--- src/rtl/reg_arbiter.sv ---
// Four-requester round-robin arbiter that loads a shared register from the winning requester
// and holds it for HOLD_CYC cycles before it samples the requests again.
module reg_arbiter #(
    parameter int DW       = 8,
    parameter int HOLD_CYC = 3
) (
    input  logic            clk,
    input  logic            rst,
    input  logic [3:0]      req,
    input  logic [4*DW-1:0] din,
    output logic [3:0]      gnt,
    output logic [DW-1:0]   q,
    output logic [DW-1:0]   qb,
    output logic [1:0]      owner,
    output logic            busy
);
    localparam logic [0:0] S_IDLE   = 1'b0;
    localparam logic [0:0] S_HOLD   = 1'b1;
    localparam logic [3:0] CNT_LOAD = 4'(HOLD_CYC - 1);

    logic [0:0]    r_state;
    logic [3:0]    r_cnt;
    logic [1:0]    r_last;
    logic [3:0]    r_gnt;
    logic [DW-1:0] r_q;
    logic [1:0]    r_owner;
    logic          r_busy;

    logic          w_found;
    logic [1:0]    w_sel;
    logic [1:0]    w_idx;
    logic [DW-1:0] w_din_sel;

    // Search upward from the requester after the last winner, wrapping modulo 4.
    always_comb begin
        w_found = 1'b0;
        w_sel   = '0;
        w_idx   = '0;
        for (int unsigned i = 1; i <= 4; i++) begin
            w_idx = r_last + 2'(i);
            if (!w_found && req[w_idx]) begin
                w_found = 1'b1;
                w_sel   = w_idx;
            end
        end
    end

    always_comb begin
        w_din_sel = '0;
        for (int unsigned i = 0; i < 4; i++) begin
            if (2'(i) == w_sel) begin
                w_din_sel = din[i*DW +: DW];
            end
        end
    end

    always_ff @(posedge clk or negedge rst) begin
        if (!rst) begin
            r_state <= S_IDLE;
            r_cnt   <= '0;
            r_last  <= 2'd3;
            r_gnt   <= '0;
            r_q     <= '0;
            r_owner <= '0;
            r_busy  <= 1'b0;
        end else begin
            r_gnt <= '0;
            case (r_state)
                S_IDLE: begin
                    if (w_found) begin
                        r_gnt   <= 4'b0001 << w_sel;
                        r_q     <= w_din_sel;
                        r_owner <= w_sel;
                        r_last  <= w_sel;
                        r_busy  <= 1'b1;
                        r_cnt   <= CNT_LOAD;
                        r_state <= S_HOLD;
                    end
                end
                S_HOLD: begin
                    if (r_cnt != '0) begin
                        r_cnt <= r_cnt - 4'd1;
                    end else begin
                        r_busy  <= 1'b0;
                        r_state <= S_IDLE;
                    end
                end
                default: r_state <= S_IDLE;
            endcase
        end
    end

    assign gnt   = r_gnt;
    assign q     = r_q;
    assign qb    = ~r_q;
    assign owner = r_owner;
    assign busy  = r_busy;

endmodule

--- config.mk ---
export PLATFORM = ihp-sg13g2
export DESIGN_NAME = reg_arbiter
export DESIGN_NICKNAME = d
export VERILOG_FILES = /design/src/rtl/reg_arbiter.sv
export SDC_FILE = /design/constraint.sdc
export NUM_CORES = 1
export LEC_CHECK = 0
export BUFFER_PORTS_ARGS = -buffer_cell sg13g2_buf_1
export CAP_MARGIN = 20
export CORE_MARGIN = 20
export CORE_UTILIZATION = 45
export DETAILED_ROUTE_END_ITERATION = 12
export PLACE_DENSITY = 0.79
export SETUP_SLACK_MARGIN = 0.02
export SYNTH_ARGS = -nofsm -noshare
export SYNTH_HDL_FRONTEND = slang
export SYNTH_SLANG_ARGS = --single-unit
export TNS_END_PERCENT = 5
--- constraint.sdc ---
create_clock -name clk -period 1.21 [get_ports clk]
set_clock_uncertainty 0.15 [all_clocks]
set_input_delay 0 -clock clk [delete_from_list [all_inputs] [get_ports clk]]
set_output_delay 0 -clock clk [all_outputs]
set_load 0.01 [all_outputs]
======== After elaboration in Yosys (flattened, before gate mapping) ========
Index checks and enable logic that the tools add are counted.
operators by class
  equality and inequality tests ........... 6
  shifts and indexed selects .............. 1
  reduce and logical (&&, ||, !) cells .... 11
  add/sub/neg operators ................... 4
  $lt $le $gt $ge ......................... 4
  mux-type cells .......................... 31
  bitwise gates (word level) .............. 2
operator list
  cell                   count
  $mux W8                4
  $mux W4                4
  $lt A2 B3 Y1 const B   4
  $mux W1                12
  $bmux W1 S2            4
  $mux W2                4
  $not A8 Y8             1
  $pmux W4 S2            1
  $reduce_and A2 Y1      3
  $add A2 B2 Y2 const B  2
  $eq A2 B2 Y1 const A   2
  $ne A2 B2 Y1 const B   2
  $pmux W1 S2            2
  $reduce_bool A4 Y1     1
  $shl A1 B2 Y4 const A  1
  $sub A4 B1 Y4 const B  1
  $logic_and A1 B1 Y1    3
  $logic_not A1 Y1       3
  $add A2 B1 Y2 const B  1
  $eq A1 B2 Y1 const A   1
  $logic_not A2 Y1       1
  $ne A2 B1 Y1 const B   1
  $not A1 Y1             1
storage, ports and cells
  output and inout port bits .............. 23
  bits in registers ....................... 22
  word-level logic and storage cells ...... 66
  input port bits ......................... 38

======== Logic depth before layout (Yosys ltp) ========
Gate-level depths: netlist of run 1.
  word-level depth ........................ 18
  gate-level depth with buffers ........... 6
  gate-level depth less buffers ........... 5

======== Least setup slack after synthesis of run 1 ========
OpenSTA, ideal clock, no wires.
  path kind ............................... register to register
  start point ............................. register r_last[0]
  end point ............................... register r_q[0], in the netlist q[0]
  arrival ................................. 0.821 ns
  slack ................................... 0.099 ns
  path buffers ............................ 1
  required time ........................... 0.920 ns
  cell stages (with the launch flop) ...... 7
  library setup time ...................... 0.140 ns
  path through ............................ dfrbpq_1 > and2_1 > o21ai_1 > nand3_1 > buf_4 > mux2_1 > a221oi_1
on the way
  longest elaborated chain between the ends .. 18
  elaborated cells between the ends (all ways) .. 34
  those cells by class .................... add/sub: 3; eq/ne: 3; mux: 20; reduce/logical: 8
ends and longest elaborated chain
  what                           line  RTL
  from (decl)                    23    logic [1:0] r_last;
  from (signal assigned)         74    r_last <= w_sel;
  $add A2 B1 Y2                  40    w_idx = r_last + 2'(i);
  $bmux W1 S2                    41    if (!w_found && req[w_idx]) begin
  $mux W1 (not written as such)  41
  $mux W1                        41
  $logic_not A1 Y1               41
  $logic_and A1 B1 Y1            41
  $mux W1                        41
  $logic_not A1 Y1               41
  $logic_and A1 B1 Y1            41
  $mux W1                        41
  $logic_not A1 Y1               41
  $logic_and A1 B1 Y1            41
  $mux W2                        41
  $logic_not A2 Y1               51    if (2'(i) == w_sel) begin
  $mux W8 (4 in series)          51
  to (signal assigned)           72    r_q <= w_din_sel;
  to (decl)                      25    logic [DW-1:0] r_q;
Parallel ways exist; a longest one is shown, timed or not. The select of a mux whose other input is x is not followed.
A chain may end at the register's enable or synchronous reset.

======== Worst setup path after layout of run 1 ========
  start point ............................. register r_last[0]
  end point ............................... register r_q[4], in the netlist q[4]
Same word-level chain as after synthesis.

==> results of run 1 <==
[stage by stage]
stage / cells / instance area [sq um] / utilization [%]
final: 262 / 3490 / 72.7
after global routing: 262 / 3490 / 72.7
after CTS: 260 / 3400 / 70.9
after detailed placement: 220 / 2780 / 58.0
after global placement: 220 / 2780 / 58.0
after floorplan: 148 / 2280 / -
[state kept, by name, indices dropped and copies added, names as in the netlist]
name,flops
r_state,1
q,8
r_cnt,4
r_last,2
owner,2
gnt,4
busy,1
[what timing repair did]
| item | in CTS | in global routing |
|---|---|---|
| hold buffers | 32 | 1 |
| endpoints found under the hold margin | 11 | 1 |
| setup buffers | 1 | 2 |
| pin swaps | 7 | 7 |
| gates resized for setup | 1 | 8 |
| setup endpoints to repair | 12 | 16 |
[cell families (layout without fill, tap and decap cells)]
family                    after synthesis  after routing  share of synthesized area (%)
and+or+nand+nor                        39             39                           14.1
DFF                                    22             22                           47.3
buffers and inverters                  49            163                           13.8
AOI/OAI and AO/OA                      20             20                           10.5
xor gates and xnor gates                1              1                          0.637
muxes                                  17             17                           13.7
[area by class of cell]
| class | count | area, sq um |
|---|---|---|
| clock inverter | 2 | 10.9 |
| clock buffer | 5 | 72.6 |
| multi-input combinational | 77 | 891 |
| inverter | 44 | 240 |
| timing repair buffer | 112 | 1200 |
| fill | 199 | 1310 |
| sequential | 22 | 1080 |
[critical path, delay by kind of cell, from the launching register on]
family / cells / cell delay [ps]
AOI/OAI and AO/OA: 2 / 320
and+or+nand+nor: 2 / 270
buffers and inverters: 2 / 200
DFF: 1 / 200
[cells in the final DEF (no fill, tap or decap), types with 3 or more instances in the layout]
| cell type | synthesis | routed |
|---|---|---|
| a221oi_1 | 9 | 9 |
| and2_1 | 3 | 3 |
| buf_1 | 1 | 72 |
| buf_4 | 3 | 9 |
| dfrbpq_1 | 22 | 21 |
| dlygate4sd3_1 | 0 | 33 |
| inv_1 | 44 | 46 |
| mux2_1 | 15 | 15 |
| nand2_1 | 4 | 3 |
| nand2b_1 | 3 | 3 |
| nor2_1 | 17 | 17 |
| nor2b_1 | 3 | 3 |
| nor3_1 | 4 | 4 |
| o21ai_1 | 6 | 6 |
[worst max-delay path by stage]
stage / start / slack, ps / endpoint
2_1_floorplan: r_last[0]$_DFFE_PN1P_ / 100 / q[0]$_DFFE_PN0P_
3_3_place_gp: r_last[0]$_DFFE_PN1P_ / 20 / q[2]$_DFFE_PN0P_
3_5_place_dp: r_last[0]$_DFFE_PN1P_ / -70 / q[3]$_DFFE_PN0P_
4_1_cts: r_last[0]$_DFFE_PN1P_ / -40 / q[1]$_DFFE_PN0P_
5_1_grt: r_last[0]$_DFFE_PN1P_ / -130 / q[5]$_DFFE_PN0P_
6_report: r_last[0]$_DFFE_PN1P_ / -60 / q[4]$_DFFE_PN0P_
[power by group through the flow]
| stage | Combinational, W | Clock [W] | Sequential, W |
|---|---|---|---|
| floorplan | 0.000626 | 0 | 0.00152 |
| global placement | 0.000995 | 0 | 0.00149 |
| detailed placement | 0.00102 | 0 | 0.00149 |
| CTS | 0.00110 | 0.000321 | 0.00149 |
| global route | 0.00133 | 0.000353 | 0.00153 |
| finish | 0.00123 | 0.000321 | 0.00151 |
[per-layer routing]
metal	track usage [%]	share of wire [%]	wire, um
Metal5	0	0	0
Metal4	0.118	4.7	325
Metal3	11.6	44	3000
Metal2	19.7	52	3560
==> results by group, run 1 <==
Power
  • NetSw: between 0.0008 and 0.0009 W
  • Leakage power: around 110 nW
  • Reg power frac: between 40 and 50%
  • Clock power share: 10.5%
  • Pwr Density: a little under 900 nW/um^2
  • Internal power: between 0.002 and 0.0025 W
  • Sw frac: ~29%
  • Pwr Total: approximately 0.0031 W
  • Comb pwr share: 40.2%
  • Maximum vdd drop: ~15000 uV

STA
  • RSZ-0062 raised after global routing: yes
  • Max-slew violation count: 0
  • Slew @ Worst Pin: ~270 ps
  • Fin crit share: 105%
  • Setup ws final: -64.9 ps
  • Final min period: between 1000 and 1500 ps
  • Final hold violations: 0
  • FMAX: ~800 MHz
  • Final setup viols: 11
  • Max-fanout violation count: 0
  • Hold slack final: ~110 ps
  • Slew headroom: just under 90%
  • Setup TNS: -458 ps

Drt
  • Detailed Routing Iterations Pass 1: 4
  • Final wirelength: a little under 7000 um
  • Initial DRC count: between 100 and 150
  • Routed Antenna Nets: 0
  • DRC: 0
  • WL/cell: ~26 um
  • Vias per cell: ~5.4
  • DR vias: ~1400

Yosys
  • Synth Instances: roughly 150
  • Synth cell types: 23
  • Top-count cell post-synth: inv_1
  • Top-area cell type share of the netlist area: between 40% and 50%
  • Yosys reg bits: 22
  • Syn Std Cell Area: between 2000 and 2500 sq um
  • YS warnings: 1
  • Ys flop type: dfrbpq_1
  • Post-Syn Nets: approximately 190
  • Seq/Total Area, Yosys: 47.3%
  • Syn_area_per_cell: between 15 and 20 sq um
  • Leading area contributor after synthesis: dfrbpq_1
  • Synth cell count leaders: inv_1 (44), dfrbpq_1 (22), nor2_1 (17), mux2_1 (15), a221oi_1 (9)
  • Synth area leaders: dfrbpq_1 (47%), mux2_1 (12%), inv_1 (11%), a221oi_1 (5.7%), nor2_1 (5.4%)

Floorplan
  • Top Ports: slightly above 60
  • Core area: approximately 4800 sq um
  • Die area: around 12000 sq um
  • Well Taps: 0
  • Die width: 111 um
  • Rows: 18
  • Height of the chip: 111 um
  • Initial Utilization: about 47%

CTS
  • CTS Root Buffer Type: buf_4
  • CTS tree: done
  • H-Tree Level Count: 2
  • CTS max path bufs: 2
  • Clk slew on worst S/H paths: roughly 50 ps
  • CTS sink cnt: 22
  • Worst-Skew Late Latency: 190 ps
  • Num CTS Buffers: 5

Cells and area
  • Antenna diode count: 0
  • Synth-to-Final Area Change: 53.2%
  • Share of cells above drive strength 1: under 10%
  • Final #Nets: 300

Hold path
  • Hold_sp: req[0]
  • Worst Hold End: owner[0]$_DFFE_PN0P_
  • WHS Path Cells: 4
  • HP Class: input port to flop

Global routing
  • Total GRT Usage: under 10%
  • Initial antenna violation count: 0
  • Vias in the first global route: between 1000 and 1500
  • Global-route wire length before repair: between 10000 and 15000 um
  • Total gr overflow: 0
  • Largest net degree at the start of global routing: 9

Critical path
  • Worst r2r path cells: 6
  • CP Data Required Time: 1120 ps
  • Reg-to-Reg Start: r_last[0]$_DFFE_PN1P_
  • CP Class: flop to flop
  • Max incr delay on CP: 230 ps
  • Critical Path, Cell by Cell: and2_1, buf_1, a221oi_1, nor2b_2, buf_4, a221oi_1
  • Most frequent CP cell: a221oi_1
  • Worst-path maximum fanout: 8
  • Reg2reg setup slack: -60 ps
  • Worst Setup End Kind: flop
  • Critical Path AT: ~1200 ps
  • R2R Path End: q[4]$_DFFE_PN0P_
  • Setup crit start kind: flop
  • CP max stage cell: a221oi_1

Place
  • Gpl congestion: between 0.5 and 0.6
  • Buffers on Ports: 60
  • Placed wire-length estimate: slightly above 4000 um
  • Setup WS pre-CTS: -69.2 ps

Flow run
  • Max_cap viols: 0

Run status
  • Failing checks: setup timing
  • Status: complete, but fails checks
Power figures use the tool's default switching activity.
==> run 2, diff against run 1 <==
Settings changed: CAP_MARGIN 20 to not set, RECOVER_POWER set to 100.
==> run 2 against run 1 <==
  * The run still ends with setup timing unresolved
  * Sequential power hardly changed
  * Die area stayed put
  * Routed wire length is 0.25% lower
  * Critical path type unchanged
  * Non-clock buffer count stayed put
  * Power is 0.36% lower
  * Critical endpoint unchanged
  * Maximum frequency is 0.19% higher
  * Clock power hardly changed
  * First-iteration DRC count is 12% higher
  * Largest power group unchanged
  * Final cell count stayed put
  * Highest routed layer unchanged
  * Core utilization is 0.15 points lower
==> results by group, run 2 (synthesis gave the netlist of run 1 again) <==
CTS
  • Clk slew on worst S/H paths: 50 ps (about the same)
  • CTS max path bufs: 2 (unchanged)
  • H-Tree Level Count: 2 (unchanged)
  • CTS tree: done
  • CTS sink cnt: 22 (unchanged)
  • Num CTS Buffers: 5 (unchanged)
  • Worst-Skew Late Latency: 190 ps (about the same)
  • CTS Root Buffer Type: buf_4

Place
  • Gpl congestion: 0.594 (unchanged)
  • Buffers on Ports: 60 (unchanged)
  • Placed wire-length estimate: 4120 um (unchanged)

Global routing
  • Largest net degree at the start of global routing: 9 (unchanged)
  • Total gr overflow: 0 (unchanged)
  • Global-route wire length before repair: 10100 um (unchanged)
  • Initial antenna violation count: 0 (unchanged)
  • Total GRT Usage: 7.58% (unchanged)
  • Vias in the first global route: 1469 (unchanged)

Power
  • Reg power frac: 49.5% (+0.2 points)
  • Clock power share: 10.5% (about the same)
  • NetSw: 0.000876 W (-0.50%)
  • Sw frac: 28.8% (-0.040 points)
  • Pwr Density: 873 nW/um^2 (-0.16%)
  • Leakage power: 114 nW (+0.13%)
  • Maximum vdd drop: 15100 uV (-0.86%)
  • Internal power: 0.00216 W (-0.31%)
  • Comb pwr share: 40.0% (-0.2 points)

Drt
  • Detailed Routing Iterations Pass 1: 4 (unchanged)
  • DRC: 0 (unchanged)
  • WL/cell: 26.2 um (-0.25%)
  • Final wirelength: 6870 um (-0.25%)
  • Initial DRC count: 136 (+12%)
  • Vias per cell: 5.47 (+0.56%)
  • DR vias: 1434 (+0.56%)
  • Routed Antenna Nets: 0 (unchanged)

Floorplan
  • Top Ports: 61 (unchanged)
  • Height of the chip: 111 um (unchanged)
  • Die area: 12400 sq um (unchanged)
  • Well Taps: 0 (unchanged)
  • Initial Utilization: 47.5% (unchanged)
  • Core area: 4800 sq um (unchanged)
  • Die width: 111 um (unchanged)
  • Rows: 18 (unchanged)

Cells and area
  • Final #Nets: 300 (unchanged)
  • Largest register FFs: 8 (unchanged)
  • Antenna diode count: 0 (unchanged)
  • Commonest non-fill, non-tap cell in the layout: buf_1
  • Synth-to-Final Area Change: 52.9%
  • Share of cells above drive strength 1: 6.11% (-0.38 points)
  • Most frequent cells in the layout: buf_1 (73), inv_1 (46), dlygate4sd3_1 (33)
  • Fillers: 200 (+0.50%)

Critical path
  • R2R Path End: q[4]$_DFFE_PN0P_
  • CP Class: flop to flop
  • Critical Path AT: 1180 ps (about the same)
  • Setup crit start kind: flop
  • Worst Setup End Kind: flop
  • Worst r2r path cells: 6 (unchanged)
  • Worst-path maximum fanout: 8 (unchanged)
  • CP Data Required Time: 1120 ps (about the same)
  • Reg-to-Reg Start: r_last[0]$_DFFE_PN1P_
  • Reg2reg setup slack: -60 ps (about the same)

Hold path
  • HP Class: input port to flop
  • Hold_sp: req[0]
  • Worst Hold End: owner[0]$_DFFE_PN0P_
  • WHS Path Cells: 4 (unchanged)

Run status
  • Failing checks: setup timing
  • Status: complete, but fails checks

STA
  • Slew @ Worst Pin: 268 ps (-0.0410 ps)
  • Max-fanout violation count: 0 (unchanged)
  • Final min period: 1270 ps (-2.37 ps)
  • Setup TNS: -417 ps (+41.2 ps)
  • Final setup viols: 12 (+1)
  • Slew headroom: 89.3% (about the same)
  • Setup ws final: -62.5 ps (+2.37 ps)
  • FMAX: 786 MHz (+0.19%)
  • Final hold violations: 0 (unchanged)
  • RSZ-0062 raised after global routing: yes
  • Hold slack final: 101 ps (-7.98 ps)
  • Fin crit share: 105% (-0.20 points)
  • Max-slew violation count: 0 (unchanged)

Flow run
  • Max_cap viols: 0 (unchanged)
run 2: changes by cell type in the layout (fill, tap and decap cells not counted):
cell   previous run  this run
buf_1            72        73
buf_4             9         8
run 2: timing repair:
item	in CTS	in global routing
hold buffers	32	1
pin swaps	7	7
endpoints found under the hold margin	11	1
endpoints found under the setup margin	12	16
resized for setup	1	8
setup buffers	1	2
run 2: worst max-delay path by stage:
stage                           from          endpoint  slack (ps)
5_1_grt        r_last[0]$_DFFE_PN1P_  q[5]$_DFFE_PN0P_        -130
3_3_place_gp   r_last[0]$_DFFE_PN1P_  q[2]$_DFFE_PN0P_          20
2_1_floorplan  r_last[0]$_DFFE_PN1P_  q[0]$_DFFE_PN0P_         100
6_report       r_last[0]$_DFFE_PN1P_  q[4]$_DFFE_PN0P_         -60
4_1_cts        r_last[0]$_DFFE_PN1P_  q[1]$_DFFE_PN0P_         -40
3_5_place_dp   r_last[0]$_DFFE_PN1P_  q[3]$_DFFE_PN0P_         -70
run 2: metal layers:
| metal | routed length, um | vias up | GRT usage, % |
|---|---|---|---|
| Metal1 | - | 712 | - |
| Metal2 | 3510 | 658 | 19.7 |
| Metal3 | 2990 | 64 | 11.6 |
| Metal4 | 368 | 0 | 0.118 |
| Metal5 | 0 | - | 0 |
run 2: worst max-delay path, stage by stage (launching register included):
cell and delay, ps:
dfrbpq_2 200, and2_1 80, buf_1 70, a221oi_1 230
nor2b_2 190, buf_4 130, a221oi_1 90
run 2: power groups by stage:
stage	sequential (W)	clock (W)	combinational, W
floorplan	0.00152	0	0.000626
global placement	0.00149	0	0.000995
detailed placement	0.00149	0	0.00102
CTS	0.00149	0.000321	0.00110
global route	0.00153	0.000353	0.00132
finish	0.00150	0.000319	0.00122
run 2: per-stage QoR:
stage	total power (W)	area, sq um	utilization [%]	instances	worst slack [ps]
6_report	0.00304	3480	72.6	262	-62.5
5_1_grt	0.00320	3480	72.6	262	-132
4_1_cts	0.00291	3400	70.9	260	-37.6
3_5_place_dp	0.00252	2780	58.0	220	-69.2
3_3_place_gp	0.00248	2780	58.0	220	16.1
2_1_floorplan	0.00214	2280	-	148	99.5
run 2: cell type report:
type | instances | area, sq um | share of cell area, %
clock inverters | 2 | 10.9 | 0.312
clock buffers | 5 | 72.6 | 2.08
inverters | 44 | 240 | 6.88
multi-input cells | 77 | 891 | 25.6
flip-flops and latches | 22 | 1080 | 31.0
repair buffers | 112 | 1190 | 34.2
==> run 3, diff against run 2 <==
Settings changed: CORE_UTILIZATION 45 to 39, PLACE_DENSITY 0.79 to 0.7.
==> run 3 against run 2 <==
  * The flow still finishes with violations (setup timing)
  * Design area up 0.99%
  * Power decreased by 1.0%
  * Count of clock-buffer cells in the layout unchanged
  * Largest cell class unchanged
==> results by group, run 3 (synthesis gave the netlist of run 1 again) <==
Global routing
  • Total GRT Usage: 5.91% (-1.7 points)
  • Initial antenna violation count: 0 (unchanged)
  • Global-route wire length before repair: 8940 um (-11%)
  • Total gr overflow: 0 (unchanged)
  • Vias in the first global route: 1362 (-7.3%)
  • Largest net degree at the start of global routing: 9 (unchanged)

Run status
  • Failing checks: setup timing
  • Status: complete, but fails checks

Floorplan
  • Initial Utilization: 41.8% (-5.6 points)
  • Rows: 19 (+1)
  • Die width: 116 um (+4.7%)
  • Top Ports: 61 (unchanged)
  • Core area: 5450 sq um (+13%)
  • Die area: 13600 sq um (+9.7%)
  • Height of the chip: 116 um (+4.7%)
  • Well Taps: 0 (unchanged)

CTS
  • CTS max path bufs: 2 (unchanged)
  • Worst-Skew Late Latency: 190 ps (about the same)
  • Num CTS Buffers: 5 (unchanged)
  • H-Tree Level Count: 2 (unchanged)
  • CTS Root Buffer Type: buf_4
  • CTS sink cnt: 22 (unchanged)
  • CTS tree: done
  • Clk slew on worst S/H paths: 40 ps (about the same)

Drt
  • Wire length on Metal2: 3610 um (+2.7%)
  • Metal3 WL: 2120 um (-29%)
  • Initial DRC count: 91 (-33%)
  • DR WL Metal4: 44 um (-88%)
  • Detailed Routing Iterations Pass 1: 4 (unchanged)
  • Vias per cell: 4.95 (-9.5%)
  • Final wirelength: 5770 um (-16%)
  • Routed Antenna Nets: 0 (unchanged)
  • DRC: 0 (unchanged)
  • WL/cell: 21.9 um (-17%)
  • DR vias: 1307 (-8.9%)

Critical path
  • Top delay family on crit path: compound AO/OA/AOI/OAI gates
  • Worst-path maximum fanout: 6 (-2)
  • CP Class: flop to flop
  • R2R Path End: q[6]$_DFFE_PN0P_
  • Worst r2r path cells: 7 (+1)
  • Worst Path Buf+Inv: 2 (unchanged)
  • Setup crit start kind: flop
  • Max incr delay on CP: 200 ps (-30 ps)
  • Levels on crit path: 7 (+1)
  • Worst Setup End Kind: flop
  • Reg2reg setup slack: -30 ps (+30 ps)
  • CP Launch Point: r_last[0]$_DFFE_PN1P_
  • Reg-to-Reg Start: r_last[0]$_DFFE_PN1P_
  • Crit path to: q[6]$_DFFE_PN0P_
  • CP Data Required Time: 1110 ps (about the same)
  • Critical Path, Cell by Cell: and2_1, o21ai_1, nand3_1, buf_4, buf_8, mux2_1, a221oi_1
  • Critical Path AT: 1140 ps (-40 ps)
  • CP max stage cell: dfrbpq_2

STA
  • Fin crit share: 103% (-2.5 points)
  • Max-slew violation count: 0 (unchanged)
  • RSZ-0062 raised after global routing: yes
  • Final setup viols: 7 (-5)
  • Max-fanout violation count: 0 (unchanged)
  • Setup ws final: -32.3 ps (+30.2 ps)
  • Final hold violations: 0 (unchanged)
  • Slew headroom: 89.9% (+0.59 points)
  • Setup TNS: -98.1 ps (+319 ps)
  • FMAX: 805 MHz (+2.4%)
  • Final min period: 1240 ps (-30.2 ps)
  • Slew @ Worst Pin: 253 ps (-14.7 ps)

Cells and area
  • Largest register FFs: 8 (unchanged)
  • Share of cells above drive strength 1: 7.95% (+1.8 points)
  • Commonest non-fill, non-tap cell in the layout: buf_1
  • Antenna diode count: 0 (unchanged)
  • Post-route cell area: 3520 sq um (+0.99%)
  • Synth-to-Final Area Change: 54.4%
  • Final #Nets: 302 (+0.67%)
  • Most frequent cells in the layout: buf_1 (72), inv_1 (46), dlygate4sd3_1 (33)

Place
  • Setup WS pre-CTS: -66.0 ps (+3.21 ps)
  • Gpl congestion: 0.551 (-7.3%)
  • Placed wire-length estimate: 3950 um (-4.2%)
  • Buffers on Ports: 60 (unchanged)
  • Placed standard-cell area: 2800 sq um (+0.52%)

Hold path
  • HP Class: input port to flop

Flow run
  • Max_cap viols: 0 (unchanged)

Power
  • Leakage power: 153 nW (+34%)
  • Pwr Total: 0.00301 W (-1.0%)
  • Maximum vdd drop: 7050 uV (-53%)
  • Pwr Density: 855 nW/um^2 (-2.0%)
[run 3: cell types whose count changed in the layout (fill, tap and decap cells not counted)]
cell / change
buf_8: +3
buf_2: +2
a21oi_1: -1
a21oi_2: +1
buf_1: -1
buf_16: -1
buf_4: -1
nor3_1: -1
nor3_2: +1
[run 3: report_power, final]
part | switching [W] | total [W] | internal (W)
clock | 0.000154 | 0.000311 | 0.000157
sequential | 0.000124 | 0.00149 | 0.00137
combinational | 0.000542 | 0.00121 | 0.000664
total | 0.000820 | 0.00301 | 0.00219
[run 3: how the worst min path moves through the flow]
| stage | depth (start not counted) | endpoint | start |
|---|---|---|---|
| 5_1_grt | 4 | r_cnt[3]$_DFFE_PN0P_ | req[0] |
| 3_3_place_gp | 1 | gnt[3] | gnt[3]$_DFF_PN0_ |
| 2_1_floorplan | 0 | busy$_DFFE_PN0P_ | rst |
| 3_5_place_dp | 1 | gnt[3] | gnt[3]$_DFF_PN0_ |
| 4_1_cts | 4 | q[1]$_DFFE_PN0P_ | din[9] |
| 6_report | 4 | r_cnt[3]$_DFFE_PN0P_ | req[0] |
[run 3: area by class of cell]
type / count / area (sq um)
fillers: 251 / 1930
repair buffers: 114 / 1210
flip-flops and latches: 22 / 1080
multi-input cells: 77 / 904
inverters: 44 / 240
clock buffers: 5 / 72.6
clock inverters: 2 / 10.9
[run 3: per-stage QoR]
step	util [%]	hold WS, ps	cells
floorplan	-	-53.0	148
global placement	51.4	84.1	220
detailed placement	51.4	85.2	220
CTS	63.0	-90.2	260
global route	64.6	64.1	264
finish	64.6	12.3	264
[run 3: worst reg2reg max path: stages (launching register included)]
cell      delay [ps]
dfrbpq_2         200
and2_1            80
o21ai_1           90
nand3_1          100
buf_4            110
buf_8             90
mux2_1           130
a221oi_1         150
[run 3: per-layer routing]
metal	GRT usage, %	part of all wire (%)
Metal5	0	0
Metal4	0	0.76
Metal2	16.8	62
Metal3	7.99	37
[run 3: what timing repair did]
item                                    CTS  global route
endpoints found under the setup margin   11            14
resized for setup                         7             4
hold buffers                             29             4
setup buffers                             4             0
pin swaps                                 6             6
hold endpoints to repair                 12             1
